## src/rtl/parking_gate_controller.sv

```systemverilog
// Parking lot occupancy counter with two independently timed barrier gates.
// Entry is refused at capacity; exits are ignored when the lot is empty.
module parking_gate_timer #(
    parameter int OPEN_CYCLES = 50,
    parameter int TW          = 6
) (
    input  logic clk,
    input  logic reset,
    input  logic trigger,
    output logic gate_open
);

    typedef enum logic {CLOSED = 1'b0, OPEN = 1'b1} gate_state_e;

    localparam logic [TW-1:0] RELOAD = TW'(OPEN_CYCLES - 1);

    gate_state_e   state_q;
    gate_state_e   state_d;
    logic [TW-1:0] timer_q;
    logic [TW-1:0] timer_d;

    always_ff @(posedge clk or negedge reset) begin
        if (!reset) begin
            state_q <= CLOSED;
            timer_q <= '0;
        end else begin
            state_q <= state_d;
            timer_q <= timer_d;
        end
    end

    // Any accepted pulse (re)arms the full open window.
    always_comb begin
        state_d = state_q;
        timer_d = timer_q;
        unique case (state_q)
            CLOSED: begin
                if (trigger) begin
                    state_d = OPEN;
                    timer_d = RELOAD;
                end
            end
            OPEN: begin
                if (trigger) begin
                    timer_d = RELOAD;
                end else if (timer_q == '0) begin
                    state_d = CLOSED;
                end else begin
                    timer_d = timer_q - 1'b1;
                end
            end
            default: begin
                state_d = CLOSED;
                timer_d = '0;
            end
        endcase
    end

    always_comb begin
        gate_open = (state_q == OPEN);
    end

endmodule

module parking_gate_controller #(
    parameter int CAPACITY    = 8,
    parameter int CNT_W       = 4,
    parameter int OPEN_CYCLES = 50
) (
    input  logic             clk,
    input  logic             reset,
    input  logic             entry_detected,
    input  logic             exit_detected,
    output logic             entry_gate_open,
    output logic             exit_gate_open,
    output logic [CNT_W-1:0] car_count,
    output logic             full,
    output logic             empty,
    output logic             entry_denied,
    output logic             exit_ignored
);

    localparam int TW = (OPEN_CYCLES > 1) ? $clog2(OPEN_CYCLES) : 1;
    localparam logic [CNT_W-1:0] CAP = CNT_W'(CAPACITY);

    logic             entry_ok;
    logic             exit_ok;
    logic [CNT_W-1:0] count_d;

    // Decisions use the registered (pre-update) count.
    assign entry_ok = entry_detected && (car_count < CAP);
    assign exit_ok  = exit_detected && (car_count != '0);

    always_comb begin
        count_d = car_count;
        if (entry_ok && !exit_ok) begin
            count_d = car_count + 1'b1;
        end else if (exit_ok && !entry_ok) begin
            count_d = car_count - 1'b1;
        end
    end

    always_ff @(posedge clk or negedge reset) begin
        if (!reset) begin
            car_count    <= '0;
            entry_denied <= 1'b0;
            exit_ignored <= 1'b0;
        end else begin
            car_count    <= count_d;
            entry_denied <= entry_detected && !entry_ok;
            exit_ignored <= exit_detected && !exit_ok;
        end
    end

    assign full  = (car_count == CAP);
    assign empty = (car_count == '0);

    parking_gate_timer #(
        .OPEN_CYCLES(OPEN_CYCLES),
        .TW         (TW)
    ) u_entry_gate (
        .clk      (clk),
        .reset    (reset),
        .trigger  (entry_ok),
        .gate_open(entry_gate_open)
    );

    parking_gate_timer #(
        .OPEN_CYCLES(OPEN_CYCLES),
        .TW         (TW)
    ) u_exit_gate (
        .clk      (clk),
        .reset    (reset),
        .trigger  (exit_ok),
        .gate_open(exit_gate_open)
    );

endmodule

```

## config.mk

```make
export PLATFORM = ihp-sg13g2
export DESIGN_NAME = parking_gate_controller
export DESIGN_NICKNAME = d
export VERILOG_FILES = /design/src/rtl/parking_gate_controller.sv
export SDC_FILE = /design/constraint.sdc
export NUM_CORES = 1
export LEC_CHECK = 0
export BUFFER_PORTS_ARGS = -buffer_cell sg13g2_buf_4
export CORE_MARGIN = 20
export CORE_UTILIZATION = 40
export CTS_CLUSTER_SIZE = 4
export DETAILED_ROUTE_END_ITERATION = 6
export PLACE_DENSITY = 0.6
export SLEW_MARGIN = 25
export SYNTH_ARGS = -nofsm -noshare
export SYNTH_HDL_FRONTEND = slang
export SYNTH_SLANG_ARGS = --single-unit
```

## constraint.sdc

```tcl
create_clock -name clk -period 2.5 [get_ports clk]
set_input_delay 0.25 -clock clk [delete_from_list [all_inputs] [get_ports clk]]
set_output_delay 0.25 -clock clk [all_outputs]
set_load 0.02 [all_outputs]
```

======== Word level (Yosys, flattened, before mapping) ========
Index checks and enable logic that the tools add are counted.
word-level totals
  output and inout port bits .............. 10
  bits in registers ....................... 20
  word-level logic and storage cells ...... 52
  input bits .............................. 4
cells by class
  $lt $le $gt $ge ......................... 1
  reductions and logical operators ........ 15
  bitwise gates (word level) .............. 2
  add/subtract/negate cells ............... 4
  multiplexer cells ....................... 18
  equal/unequal tests ..................... 5
operator list
  operator                                                             number
  6-bit two-way mux                                                    6
  6-bit case mux with 2 select lines                                   2
  6-bit zero test                                                      2
  6-bit by 1-bit subtractor with 6-bit output (second input constant)  2
  4-bit two-way mux                                                    2
  1-bit logical AND                                                    6
  1-bit two-way mux                                                    6
  3-bit != test (second input constant)                                2
  4-bit by 1-bit adder with 4-bit output (second input constant)       1
  4-bit equality test (second input constant)                          1
  4-bit zero test                                                      1
  4-bit less-than comparator (second input constant)                   1
  2-bit != test (second input constant)                                2
  1-bit case mux with 2 select lines                                   2
  2-bit AND reduction                                                  2
  4-bit nonzero test                                                   1
  4-bit by 1-bit subtractor with 4-bit output (second input constant)  1
  1-bit zero test                                                      2
  1-bit NOT                                                            2
  2-bit nonzero test                                                   1

======== Depth between registers and ports, before layout ========
Gate-level depths: netlist (run 1).
  depth after elaboration ................. 6
  depth in mapped cells ................... 4
  depth with buffers taken out ............ 4

======== Modules after synthesis ========
From an unflattened synthesis (run 1), not the netlist that was laid out.
second synthesis, totals
  cells, all modules ...................... 118
  area total of the unflattened synthesis .. 2023.0 um^2
by module, submodules not included
  module                   times used  cells an instance  area each (um^2)  sequential area each (um^2)
  parking_gate_timer       2           33                 609.6             342.9
  parking_gate_controller  1           52                 803.7             293.9

======== Worst setup path after synthesis (run 1) ========
No wires, ideal clock.
  path kind ............................... register -> register
  start ................................... register car_count[3]
  end ..................................... register car_count[1]
  path buffers ............................ 0
  setup time .............................. 0.129 ns
  data arrival time ....................... 0.904 ns
  cell stages (with the launch flop) ...... 5
  data required time ...................... 2.371 ns
  path slack .............................. 1.467 ns
  period minus slack after synthesis ...... 1.033 ns
  cells stage by stage .................... dfrbpq_1 > nor4_2 > nor2b_2 > a22oi_1 > xnor2_1
between the ends
  cells in the longest elaborated chain, start to end .. 5
  elaborated cells on any way between the ends .. 10
  classes of those cells .................. order compare (1); mux (1); reduce/logical (8)
RTL lines
  item                                                                      RTL line  text
  start: declaration                                                        76        output logic [CNT_W-1:0] car_count,
  start signal: assignment                                                  109       car_count <= count_d;
  4-bit less-than comparator or 4-bit nonzero test (tied branches)          91, 92
  1-bit logical AND, on equally long branches                               91, 92
  1-bit zero test, on equally long branches                                 98, 96
  1-bit logical AND, on equally long branches                               98, 96
  2-bit nonzero test (no source line) or 4-bit two-way mux (tied branches)  --
Several ways; a longest one is shown, not always the timed one.
A chain may end at the register's enable or synchronous reset.

======== Worst setup path in the final report (run 1) ========
  start ................................... register car_count[0]
  end ..................................... output full
between the ends
  cells in the longest elaborated chain, start to end .. 1
RTL lines
  item                 RTL line  text
  4-bit equality test  115       assign full = (car_count == CAP);
  end: declaration     77        output logic full,
Every way passes these cells.

==> results.json, run 1 <==
{
  "outcome": "completed",
  "place_ws_ps": 1510,
  "path_clk_slew_ps": 60,
  "grt_pass1_vias": 816,
  "grt_busiest_layer": "Metal2",
  "worstPathMaxFanout": 5,
  "worstPathRequired_ps": 2250,
  "hold_buffers": 0,
  "synth_fp_nets": 111,
  "clock_path_buffers": 2,
  "ir_worst_vdd_mv": 1.83,
  "grt_overflow": 0,
  "synth.distinct_cells": 22,
  "dieArea_um2": 11600,
  "ys_ff_latch": 20,
  "vias": 793,
  "cts_root_buf": "buf_2",
  "finalSetupViolations": 0,
  "avgRoutedWirePerCell_um": 21.9,
  "fin_cells": 129,
  "diodes": 0,
  "crit_chain": "buf_1, nor3_1, and2_1, buf_4",
  "total_power_mw": 1.01,
  "cp.buffers_inverters": 2,
  "whs_endpoint": "exit_ignored",
  "min_path_cells": 2,
  "min_period_ps": 1200,
  "end_kind": "primary output",
  "drt_pre_antenna_iters": 4,
  "path_delay_family": "simple AND/OR/NAND/NOR gates",
  "place_congestion": 0.508,
  "fin_util_pct": 48.3,
  "r2r-start": "car_count[2]",
  "synth_warnings": 1,
  "seq_power_share_pct": 61.7,
  "clockPowerShare_pct": 10.3,
  "area_growth_pct": 14.0,
  "grtUsageTotal_pct": 3.89,
  "grtUsagemetal2_pct": 9.40,
  "fin_hold_ws_ps": 220,
  "grt_max_degree": 9,
  "slowest_delay_ps": 230,
  "ios": 14,
  "ant_nets": 0,
  "port_buffers": 13,
  "crit_slowest_cell": "dfrbpq_1",
  "final_common_cell": "dfrbpq_1",
  "use_metal3_pct": 6.51,
  "worstReg2RegEnd": "car_count[1]",
  "hp-start": "exit_detected",
  "criticalPathCategory": "flip-flop to primary output",
  "drv_fanout": 0,
  "die_h_um": 108,
  "core_area_um2": 4320,
  "clk_latency_ps": 190,
  "slew_violations": 0,
  "power.switching_uw": 267,
  "drt_iter0_markers": 26,
  "max_freq_mhz": 836,
  "cts_resized": 0,
  "cts_sinks": 20,
  "rr_worst_depth": 4,
  "skew_ps": 4.21,
  "antenna_found_initial": 0,
  "fin_crit_sh_pct": 47.8,
  "start_util_pct": 42.4,
  "min_path_type": "input port to flip-flop",
  "die_w_um": 108,
  "post_cts.repair.setup_buffers": 0,
  "layout-drive-gt1-share_pct": 17.1,
  "synth_cells": 107,
  "rows": 17,
  "power.density_nw_per_um2": 484,
  "fin_nets": 135,
  "p_int_uw": 743,
  "grtUsagemetal4_pct": 0,
  "place_area_um2": 2040,
  "final_cell_mix": "dfrbpq_1 (20), buf_4 (13), nand2b_1 (12), nor2_1 (10), o21ai_1 (8)",
  "nWellTaps": 0,
  "place_inst": 124,
  "avgSynthCellArea_um2": 17.1,
  "ff2ff_setup_slack_ps": 1540,
  "routed_via_density": 6.15,
  "hpwlAfterDp_mm": 2.18,
  "critPathLaunchType": "flip-flop",
  "leakage_nw": 147,
  "arrival_ps": 950,
  "drcViolationCount": 0,
  "combPwrFrac_pct": 28.0,
  "wl_mm": 2.82,
  "fin_ws_ps": 1300,
  "grt_setup_unrepaired": "no",
  "ys_seq_area_share_pct": 53.5,
  "maxSlewHeadroom_pct": 89.4,
  "fill_cells": 270,
  "cts-htree-levels": 2,
  "cts_tree": "built",
  "grt_pass1_wl_mm": 4.80,
  "cts_buffers": 5,
  "hold_viol": 0,
  "synth.cell_area_um2": 1830,
  "worst_pin_slew_ps": 265,
  "tns_ps": 0,
  "switching_share_pct": 26.4,
  "maxCapViolCount": 0,
  "final_cell_area_um2": 2090
}
[Yosys cell counts]
cell type,instances,area [um2]
inv_1,3,16.3
nor4_1,4,43.5
dfrbpq_1,20,980
nor2b_1,4,36.3
nand3_1,4,36.3
buf_4,1,14.5
a21oi_1,6,54.4
nand2b_1,12,109
and2_1,5,45.4
xnor2_1,3,43.5
or4_1,1,14.5
nor2_1,10,72.6
nor4_2,2,43.5
nand2_1,7,50.8
nor3_1,6,54.4
nand3b_1,1,12.7
mux2_1,3,54.4
a21o_1,1,12.7
a22oi_1,1,10.8
o21ai_1,8,72.6
nor2b_2,2,25.4
or2_1,3,27.2
[area by class of cell]
cell class,instances,area (um2),share of cell area (%)
sequential,20,980,47.0
multi-input combinational,83,820,39.3
timing repair buffer,18,225,10.8
clock buffer,5,45.4,2.17
inverter,3,16.3,0.783
[state kept, by name (all words and copies together) (netlist names)]
name and cells:
u_entry_gate.timer_q 6, u_entry_gate.gate_open 1, u_exit_gate.gate_open 1, u_exit_gate.timer_q 6, exit_ignored 1, entry_denied 1, car_count 4
[cell families after synthesis]
kind of cell	Yosys count	synth area share, %
and+or+nand+nor	61	31.2
DFF	20	53.5
AOI/OAI and AO/OA	16	8.22
buffers and inverters	4	1.68
xor gates and xnor gates	3	2.38
muxes	3	2.97
[power by group through the flow]
stage          Clock [mW]  Sequential [mW]  Combinational, mW
6_report            0.104            0.623              0.283
5_1_grt             0.123            0.633              0.317
4_1_cts             0.109            0.623              0.286
3_5_place_dp            0            0.628              0.287
3_3_place_gp            0            0.625              0.280
2_1_floorplan           0            0.639              0.172
[how the worst max path moves through the flow]
stage	slack, ps	end	start	depth (start not counted)
floorplan	1470	car_count[1]	car_count[3]	4
global placement	1560	car_count[1]	car_count[2]	4
detailed placement	1510	full	car_count[0]	4
CTS	1290	full	car_count[0]	4
global route	1180	full	car_count[0]	4
finish	1300	full	car_count[0]	4
[per-layer routing]
| metal | vias to the layer above | wire length [um] |
|---|---|---|
| Metal3 | 20 | 1340 |
| Metal4 | 4 | 67 |
| Metal5 | - | 7 |
| Metal1 | 426 | - |
| Metal2 | 343 | 1410 |
No activity file was read; power rests on OpenSTA's default activity.
==> inputs of run 2 (changes only) <==
==> constraint.sdc (replaced) <==
create_clock -name clk -period 1.19 [get_ports clk]
set_input_delay 0.119 -clock clk [delete_from_list [all_inputs] [get_ports clk]]
set_output_delay 0.119 -clock clk [all_outputs]
set_load 0.02 [all_outputs]
==> run 2 against run 1 <==
Against the previous run:
- combinational power increased by 110%
- critical path depth unchanged
- wire length increased by 0.18%
- setup slack got worse by 1200 ps
- via count unchanged
- core utilization increased by 0.17 points
- total power increased by 110%
- register-to-register slack got worse by 1300 ps
- flip-flop and latch count unchanged
- clock power increased by 120%
- die area unchanged
==> results.json, run 2 (synthesis gave the netlist of run 1 again) <==
{
  "maxSlewHeadroom_pct": 89.6,
  "routed_via_density": 6.10,
  "cp.buffers_inverters": 2,
  "cts_sinks": 20,
  "antenna_found_initial": 0,
  "fin_cells": 130,
  "hold_viol": 0,
  "drt_iter0_markers": 34,
  "place_area_um2": 2050,
  "hold_buffers": 0,
  "place_inst": 125,
  "diodes": 0,
  "post_cts.repair.setup_buffers": 0,
  "grt_overflow": 0,
  "largestRegisters": "u_entry_gate.timer_q: 6 flops, u_exit_gate.timer_q: 6 flops, car_count: 4 flops",
  "drv_fanout": 0,
  "place_ws_ps": 250,
  "min_path_type": "input port to flip-flop",
  "hpwlAfterDp_mm": 2.10,
  "ios": 14,
  "worst_pin_slew_ps": 260,
  "skew_ps": 6.04,
  "fin_ws_ps": 125,
  "grt_max_degree": 9,
  "nWellTaps": 0,
  "finalSetupViolations": 0,
  "avgRoutedWirePerCell_um": 21.7,
  "leakage_nw": 150,
  "die_h_um": 108,
  "worstPathRequired_ps": 1070,
  "slew_violations": 0,
  "drt_pre_antenna_iters": 4,
  "fin_hold_ws_ps": 90.0,
  "final_common_cell": "dfrbpq_1",
  "cts_buffers": 5,
  "end_kind": "primary output",
  "cts_root_buf": "buf_2",
  "ant_nets": 0,
  "layout-drive-gt1-share_pct": 16.9,
  "wl_mm": 2.83,
  "crit_chain": "buf_1, nor3_1, and2_1, buf_4",
  "total_power_mw": 2.13,
  "final_cell_area_um2": 2090,
  "fin_nets": 136,
  "path_delay_family": "simple AND/OR/NAND/NOR gates",
  "arrival_ps": 950,
  "min_period_ps": 1070,
  "tns_ps": 0,
  "path_clk_slew_ps": 60,
  "cts_resized": 0,
  "max_freq_mhz": 939,
  "fin_util_pct": 48.5,
  "clk_latency_ps": 190,
  "die_w_um": 108,
  "critPathLaunchType": "flip-flop",
  "slowest_delay_ps": 230,
  "fill_cells": 253,
  "core_area_um2": 4320,
  "start_util_pct": 42.4,
  "final_cell_mix": "dfrbpq_1 (20), buf_4 (13), nand2b_1 (12), nor2_1 (10), o21ai_1 (8)",
  "dieArea_um2": 11600,
  "grt_setup_unrepaired": "no",
  "crit_slowest_cell": "dfrbpq_1",
  "ir_worst_vdd_mv": 5.52,
  "outcome": "completed",
  "vias": 793,
  "fin_crit_sh_pct": 89.5,
  "clock_path_buffers": 2,
  "power.density_nw_per_um2": 1020,
  "grt_pass1_wl_mm": 4.80,
  "cts-htree-levels": 2,
  "drcViolationCount": 0,
  "cts_tree": "built",
  "grt_pass1_vias": 851,
  "port_buffers": 13,
  "area_growth_pct": 14.4,
  "multi_input_area_um2": 820,
  "criticalPathCategory": "flip-flop to primary output",
  "rows": 17,
  "place_congestion": 0.495,
  "grtUsageTotal_pct": 3.91,
  "maxCapViolCount": 0,
  "worstPathMaxFanout": 5,
  "seq_area_um2": 980
}
==> run 2: area by class of cell <==
| type | instances | share of cell area [%] |
|---|---|---|
| Clock buffer | 5 | 2.17 |
| Inverter | 3 | 0.780 |
| Multi-Input combinational cell | 83 | 39.2 |
| Sequential cell | 20 | 46.8 |
| Timing Repair Buffer | 19 | 11.1 |
==> run 2: per-layer routing <==
| layer | part of all wire [%] | wire length (um) | vias up | track usage [%] |
|---|---|---|---|---|
| Metal1 | - | - | 429 | - |
| Metal2 | 47 | 1340 | 358 | 8.84 |
| Metal3 | 52 | 1460 | 6 | 6.99 |
| Metal4 | 0.96 | 27 | 0 | 0 |
| Metal5 | 0 | 0 | - | 0 |
==> run 2: path summary, 6_finish.rpt <==
| kind | start | slack, ps | depth (start not counted) | to |
|---|---|---|---|---|
| setup / recovery | car_count[0] | 120 | 4 | full |
| hold / removal | exit_detected | 90 | 2 | exit_ignored |
| setup reg to reg | car_count[2] | 230 | 4 | car_count[1] |
| hold reg to reg | u_entry_gate.gate_open | 340 | 2 | u_entry_gate.gate_open |
| max in group asynchronous | reset | 800 | 2 | car_count[0] |
| min in group asynchronous | reset | 120 | 1 | u_exit_gate.timer_q[5] |
==> run 2: worst register-to-register path: cells and delay by family, from the launching register on <==
family          cells  stage delay (ps)
compound gates      1              110
xor+xnor            1              100
flops               1              250
simple gates        2              390
==> run 2: power breakdown <==
part | total [mW] | switching [mW] | internal (mW)
Combinational | 0.597 | 0.279 | 0.318
Sequential | 1.30 | 0.146 | 1.16
Clock | 0.226 | 0.142 | 0.0838
==> inputs of run 3 (changes only) <==
--- a/config.mk
+++ b/config.mk
@@ -5,6 +5,7 @@
 export SDC_FILE = /design/constraint.sdc
 export NUM_CORES = 1
 export LEC_CHECK = 0
+export ABC_AREA = 1
 export BUFFER_PORTS_ARGS = -buffer_cell sg13g2_buf_4
 export CORE_MARGIN = 20
 export CORE_UTILIZATION = 40
==> run 3 against run 2 <==
Against the previous run:
- global-route usage about the same
- clock power about the same
- cell area grew 4.3%
- combinational power increased by 54%
- non-clock buffer count rose by 8
- fmax fell by 0.17%
- wire length rose by 1.6%
- setup slack lost 1.8 ps
- via count is 4.5% higher
- sequential power about the same
- flip-flop and latch count did not move
==> results.json, run 3 <==
{
  "outcome": "completed",
  "power.switching_uw": 759,
  "ys_seq_area_share_pct": 53.0,
  "largestRegisters": "u_entry_gate.timer_q: 6 flops, u_exit_gate.timer_q: 6 flops, car_count: 4 flops",
  "ios": 14,
  "start_util_pct": 42.5,
  "layout-drive-gt1-share_pct": 25.8,
  "diodes": 0,
  "worstPathRequired_ps": 1260,
  "fin_nets": 157,
  "ff2ff_setup_slack_ps": 120,
  "arrival_ps": 1140,
  "hpwlAfterDp_mm": 2.24,
  "grt_max_degree": 9,
  "die_w_um": 108,
  "worstPathMaxFanout": 4,
  "synth_common_cells": "dfrbpq_1 (20), nand2_1 (19), inv_1 (15)",
  "fin_util_pct": 50.2,
  "drcViolationCount": 0,
  "wl_metal2_mm": 1.49,
  "hold_viol": 0,
  "grt_overflow": 0,
  "combPwrFrac_pct": 37.1,
  "maxSlewHeadroom_pct": 90.3,
  "hold_buffers": 0,
  "wl_metal4_um": 54,
  "antenna_found_initial": 0,
  "ys_ff_latch": 20,
  "finalSetupViolations": 0,
  "grt_pass1_vias": 824,
  "dieArea_um2": 11700,
  "final_common_cell": "dfrbpq_1",
  "synth_fp_nets": 123,
  "post_cts.repair.setup_buffers": 0,
  "skew_ps": 7.70,
  "cts_root_buf": "buf_2",
  "fin_ws_ps": 123,
  "rr_worst_depth": 11,
  "drt_iter0_markers": 24,
  "synth-main-ff-cell": "dfrbpq_1",
  "criticalPathCategory": "flip-flop to flip-flop",
  "synth_cells": 119,
  "ir_worst_vdd_mv": 6.04,
  "path_clk_slew_ps": 60,
  "clock_path_buffers": 2,
  "cts_tree": "built",
  "core_area_um2": 4350,
  "tns_ps": 0,
  "nWellTaps": 0,
  "die_h_um": 108,
  "yosysMostFrequentCell": "dfrbpq_1",
  "min_period_ps": 1070,
  "synth.distinct_cells": 19,
  "power.density_nw_per_um2": 1140,
  "crit_chain": "inv_2, nand2_2, nor2_2, nand2_2, nor2_2, nand3_1, nand2_2, inv_2, o21ai_1, nand2_1, nand2_1",
  "synth_top_area_share_pct": 53.0,
  "yosys.area.top_type": "dfrbpq_1",
  "vias": 829,
  "cts_buffers": 5,
  "cp.buffers_inverters": 2,
  "avgRoutedWirePerCell_um": 19.0,
  "synth_warnings": 1,
  "slowest_delay_ps": 200,
  "grtUsageTotal_pct": 3.88,
  "slew_violations": 0,
  "cts-htree-levels": 2,
  "rows": 17,
  "whs_endpoint": "entry_denied",
  "avgSynthCellArea_um2": 15.5,
  "synth.cell_area_um2": 1850,
  "wl_metal3_mm": 1.32,
  "min_path_cells": 3,
  "seq_power_share_pct": 53.7,
  "grt_pass1_wl_mm": 4.74,
  "routed_via_density": 5.49,
  "grt_setup_unrepaired": "no",
  "synth_area_leaders": "dfrbpq_1 (53%), nand2_1 (7.5%), o21ai_1 (5.9%)",
  "final_cell_mix": "dfrbpq_1 (20), nand2_1 (19), inv_1 (15), buf_1 (14), buf_4 (13)",
  "worst_pin_slew_ps": 242,
  "critPathLaunchType": "flip-flop",
  "leakage_nw": 148,
  "max_freq_mhz": 937,
  "clk_latency_ps": 190,
  "ant_nets": 0,
  "end_kind": "flip-flop",
  "drt_pre_antenna_iters": 4,
  "port_buffers": 13,
  "switching_share_pct": 30.5,
  "drv_fanout": 0,
  "crit_slowest_cell": "dfrbpq_1",
  "min_path_type": "input port to flip-flop",
  "place_inst": 141,
  "r2r-start": "u_exit_gate.timer_q[1]",
  "place_ws_ps": 133,
  "hp-start": "entry_detected",
  "fin_crit_sh_pct": 89.7,
  "clockPowerShare_pct": 9.2,
  "fin_cells": 151,
  "cp_common_cell": "nand2_2",
  "cts_sinks": 20,
  "p_int_mw": 1.72,
  "worstReg2RegEnd": "u_exit_gate.timer_q[1]",
  "path_delay_family": "simple AND/OR/NAND/NOR gates",
  "wl_mm": 2.87,
  "cts_resized": 0,
  "area_growth_pct": 18.2,
  "place_congestion": 0.467,
  "maxCapViolCount": 0
}
## run 3: kinds of logic (layout without fill, tap and decap cells)
| group | Yosys count | after routing | synth area share (%) |
|---|---|---|---|
| xor gates and xnor gates | 6 | 6 | 4.71 |
| buffers and inverters | 24 | 56 | 9.13 |
| DFF | 20 | 20 | 53.0 |
| and+or+nand+nor | 47 | 47 | 22.0 |
| AOI/OAI and AO/OA | 22 | 22 | 11.2 |
## run 3: how the worst max path moves through the flow
stage,from,endpoint,slack [ps],cells after the start
floorplan,car_count[3],car_count[2],180,8
global placement,car_count[3],u_exit_gate.timer_q[1],170,9
detailed placement,car_count[3],u_exit_gate.timer_q[1],130,9
CTS,car_count[3],u_exit_gate.timer_q[1],110,9
global route,car_count[3],u_exit_gate.timer_q[1],2,9
finish,u_exit_gate.timer_q[1],u_exit_gate.timer_q[1],120,11
## run 3: area by class of cell
class | instances | area, um2
Fill cell | 256 | 2160
Sequential cell | 20 | 980
Multi-Input combinational cell | 75 | 700
Timing Repair Buffer | 27 | 290
Inverter | 24 | 169
Clock buffer | 5 | 45.4
## run 3: layer usage
layer | GRT usage [%] | vias to the layer above | part of all wire (%)
Metal1 | - | 457 | -
Metal3 | 6.31 | 12 | 46
Metal5 | 0 | - | 0
Metal2 | 9.57 | 360 | 52
Metal4 | 0 | 0 | 1.9
## run 3: power groups by stage
stage / Combinational (mW) / Sequential [mW] / Clock (mW)
after floorplan: 0.533 / 1.42 / 0
after global placement: 0.897 / 1.35 / 0
after detailed placement: 0.913 / 1.36 / 0
after CTS: 0.923 / 1.34 / 0.238
after global routing: 1.05 / 1.35 / 0.262
final: 0.921 / 1.33 / 0.229
## run 3: tightest hold or removal path, stage by stage
cell	delay [ps]
buf_4	60
nand2_1	40
inv_1	20
## run 3: per-stage QoR
step                area, um2  hold WS [ps]  power, mW
global route             2180          58.7       2.66
finish                   2180          74.5       2.48
global placement         2100           275       2.25
floorplan                1850           202       1.96
CTS                      2150          68.1       2.50
detailed placement       2100           279       2.27
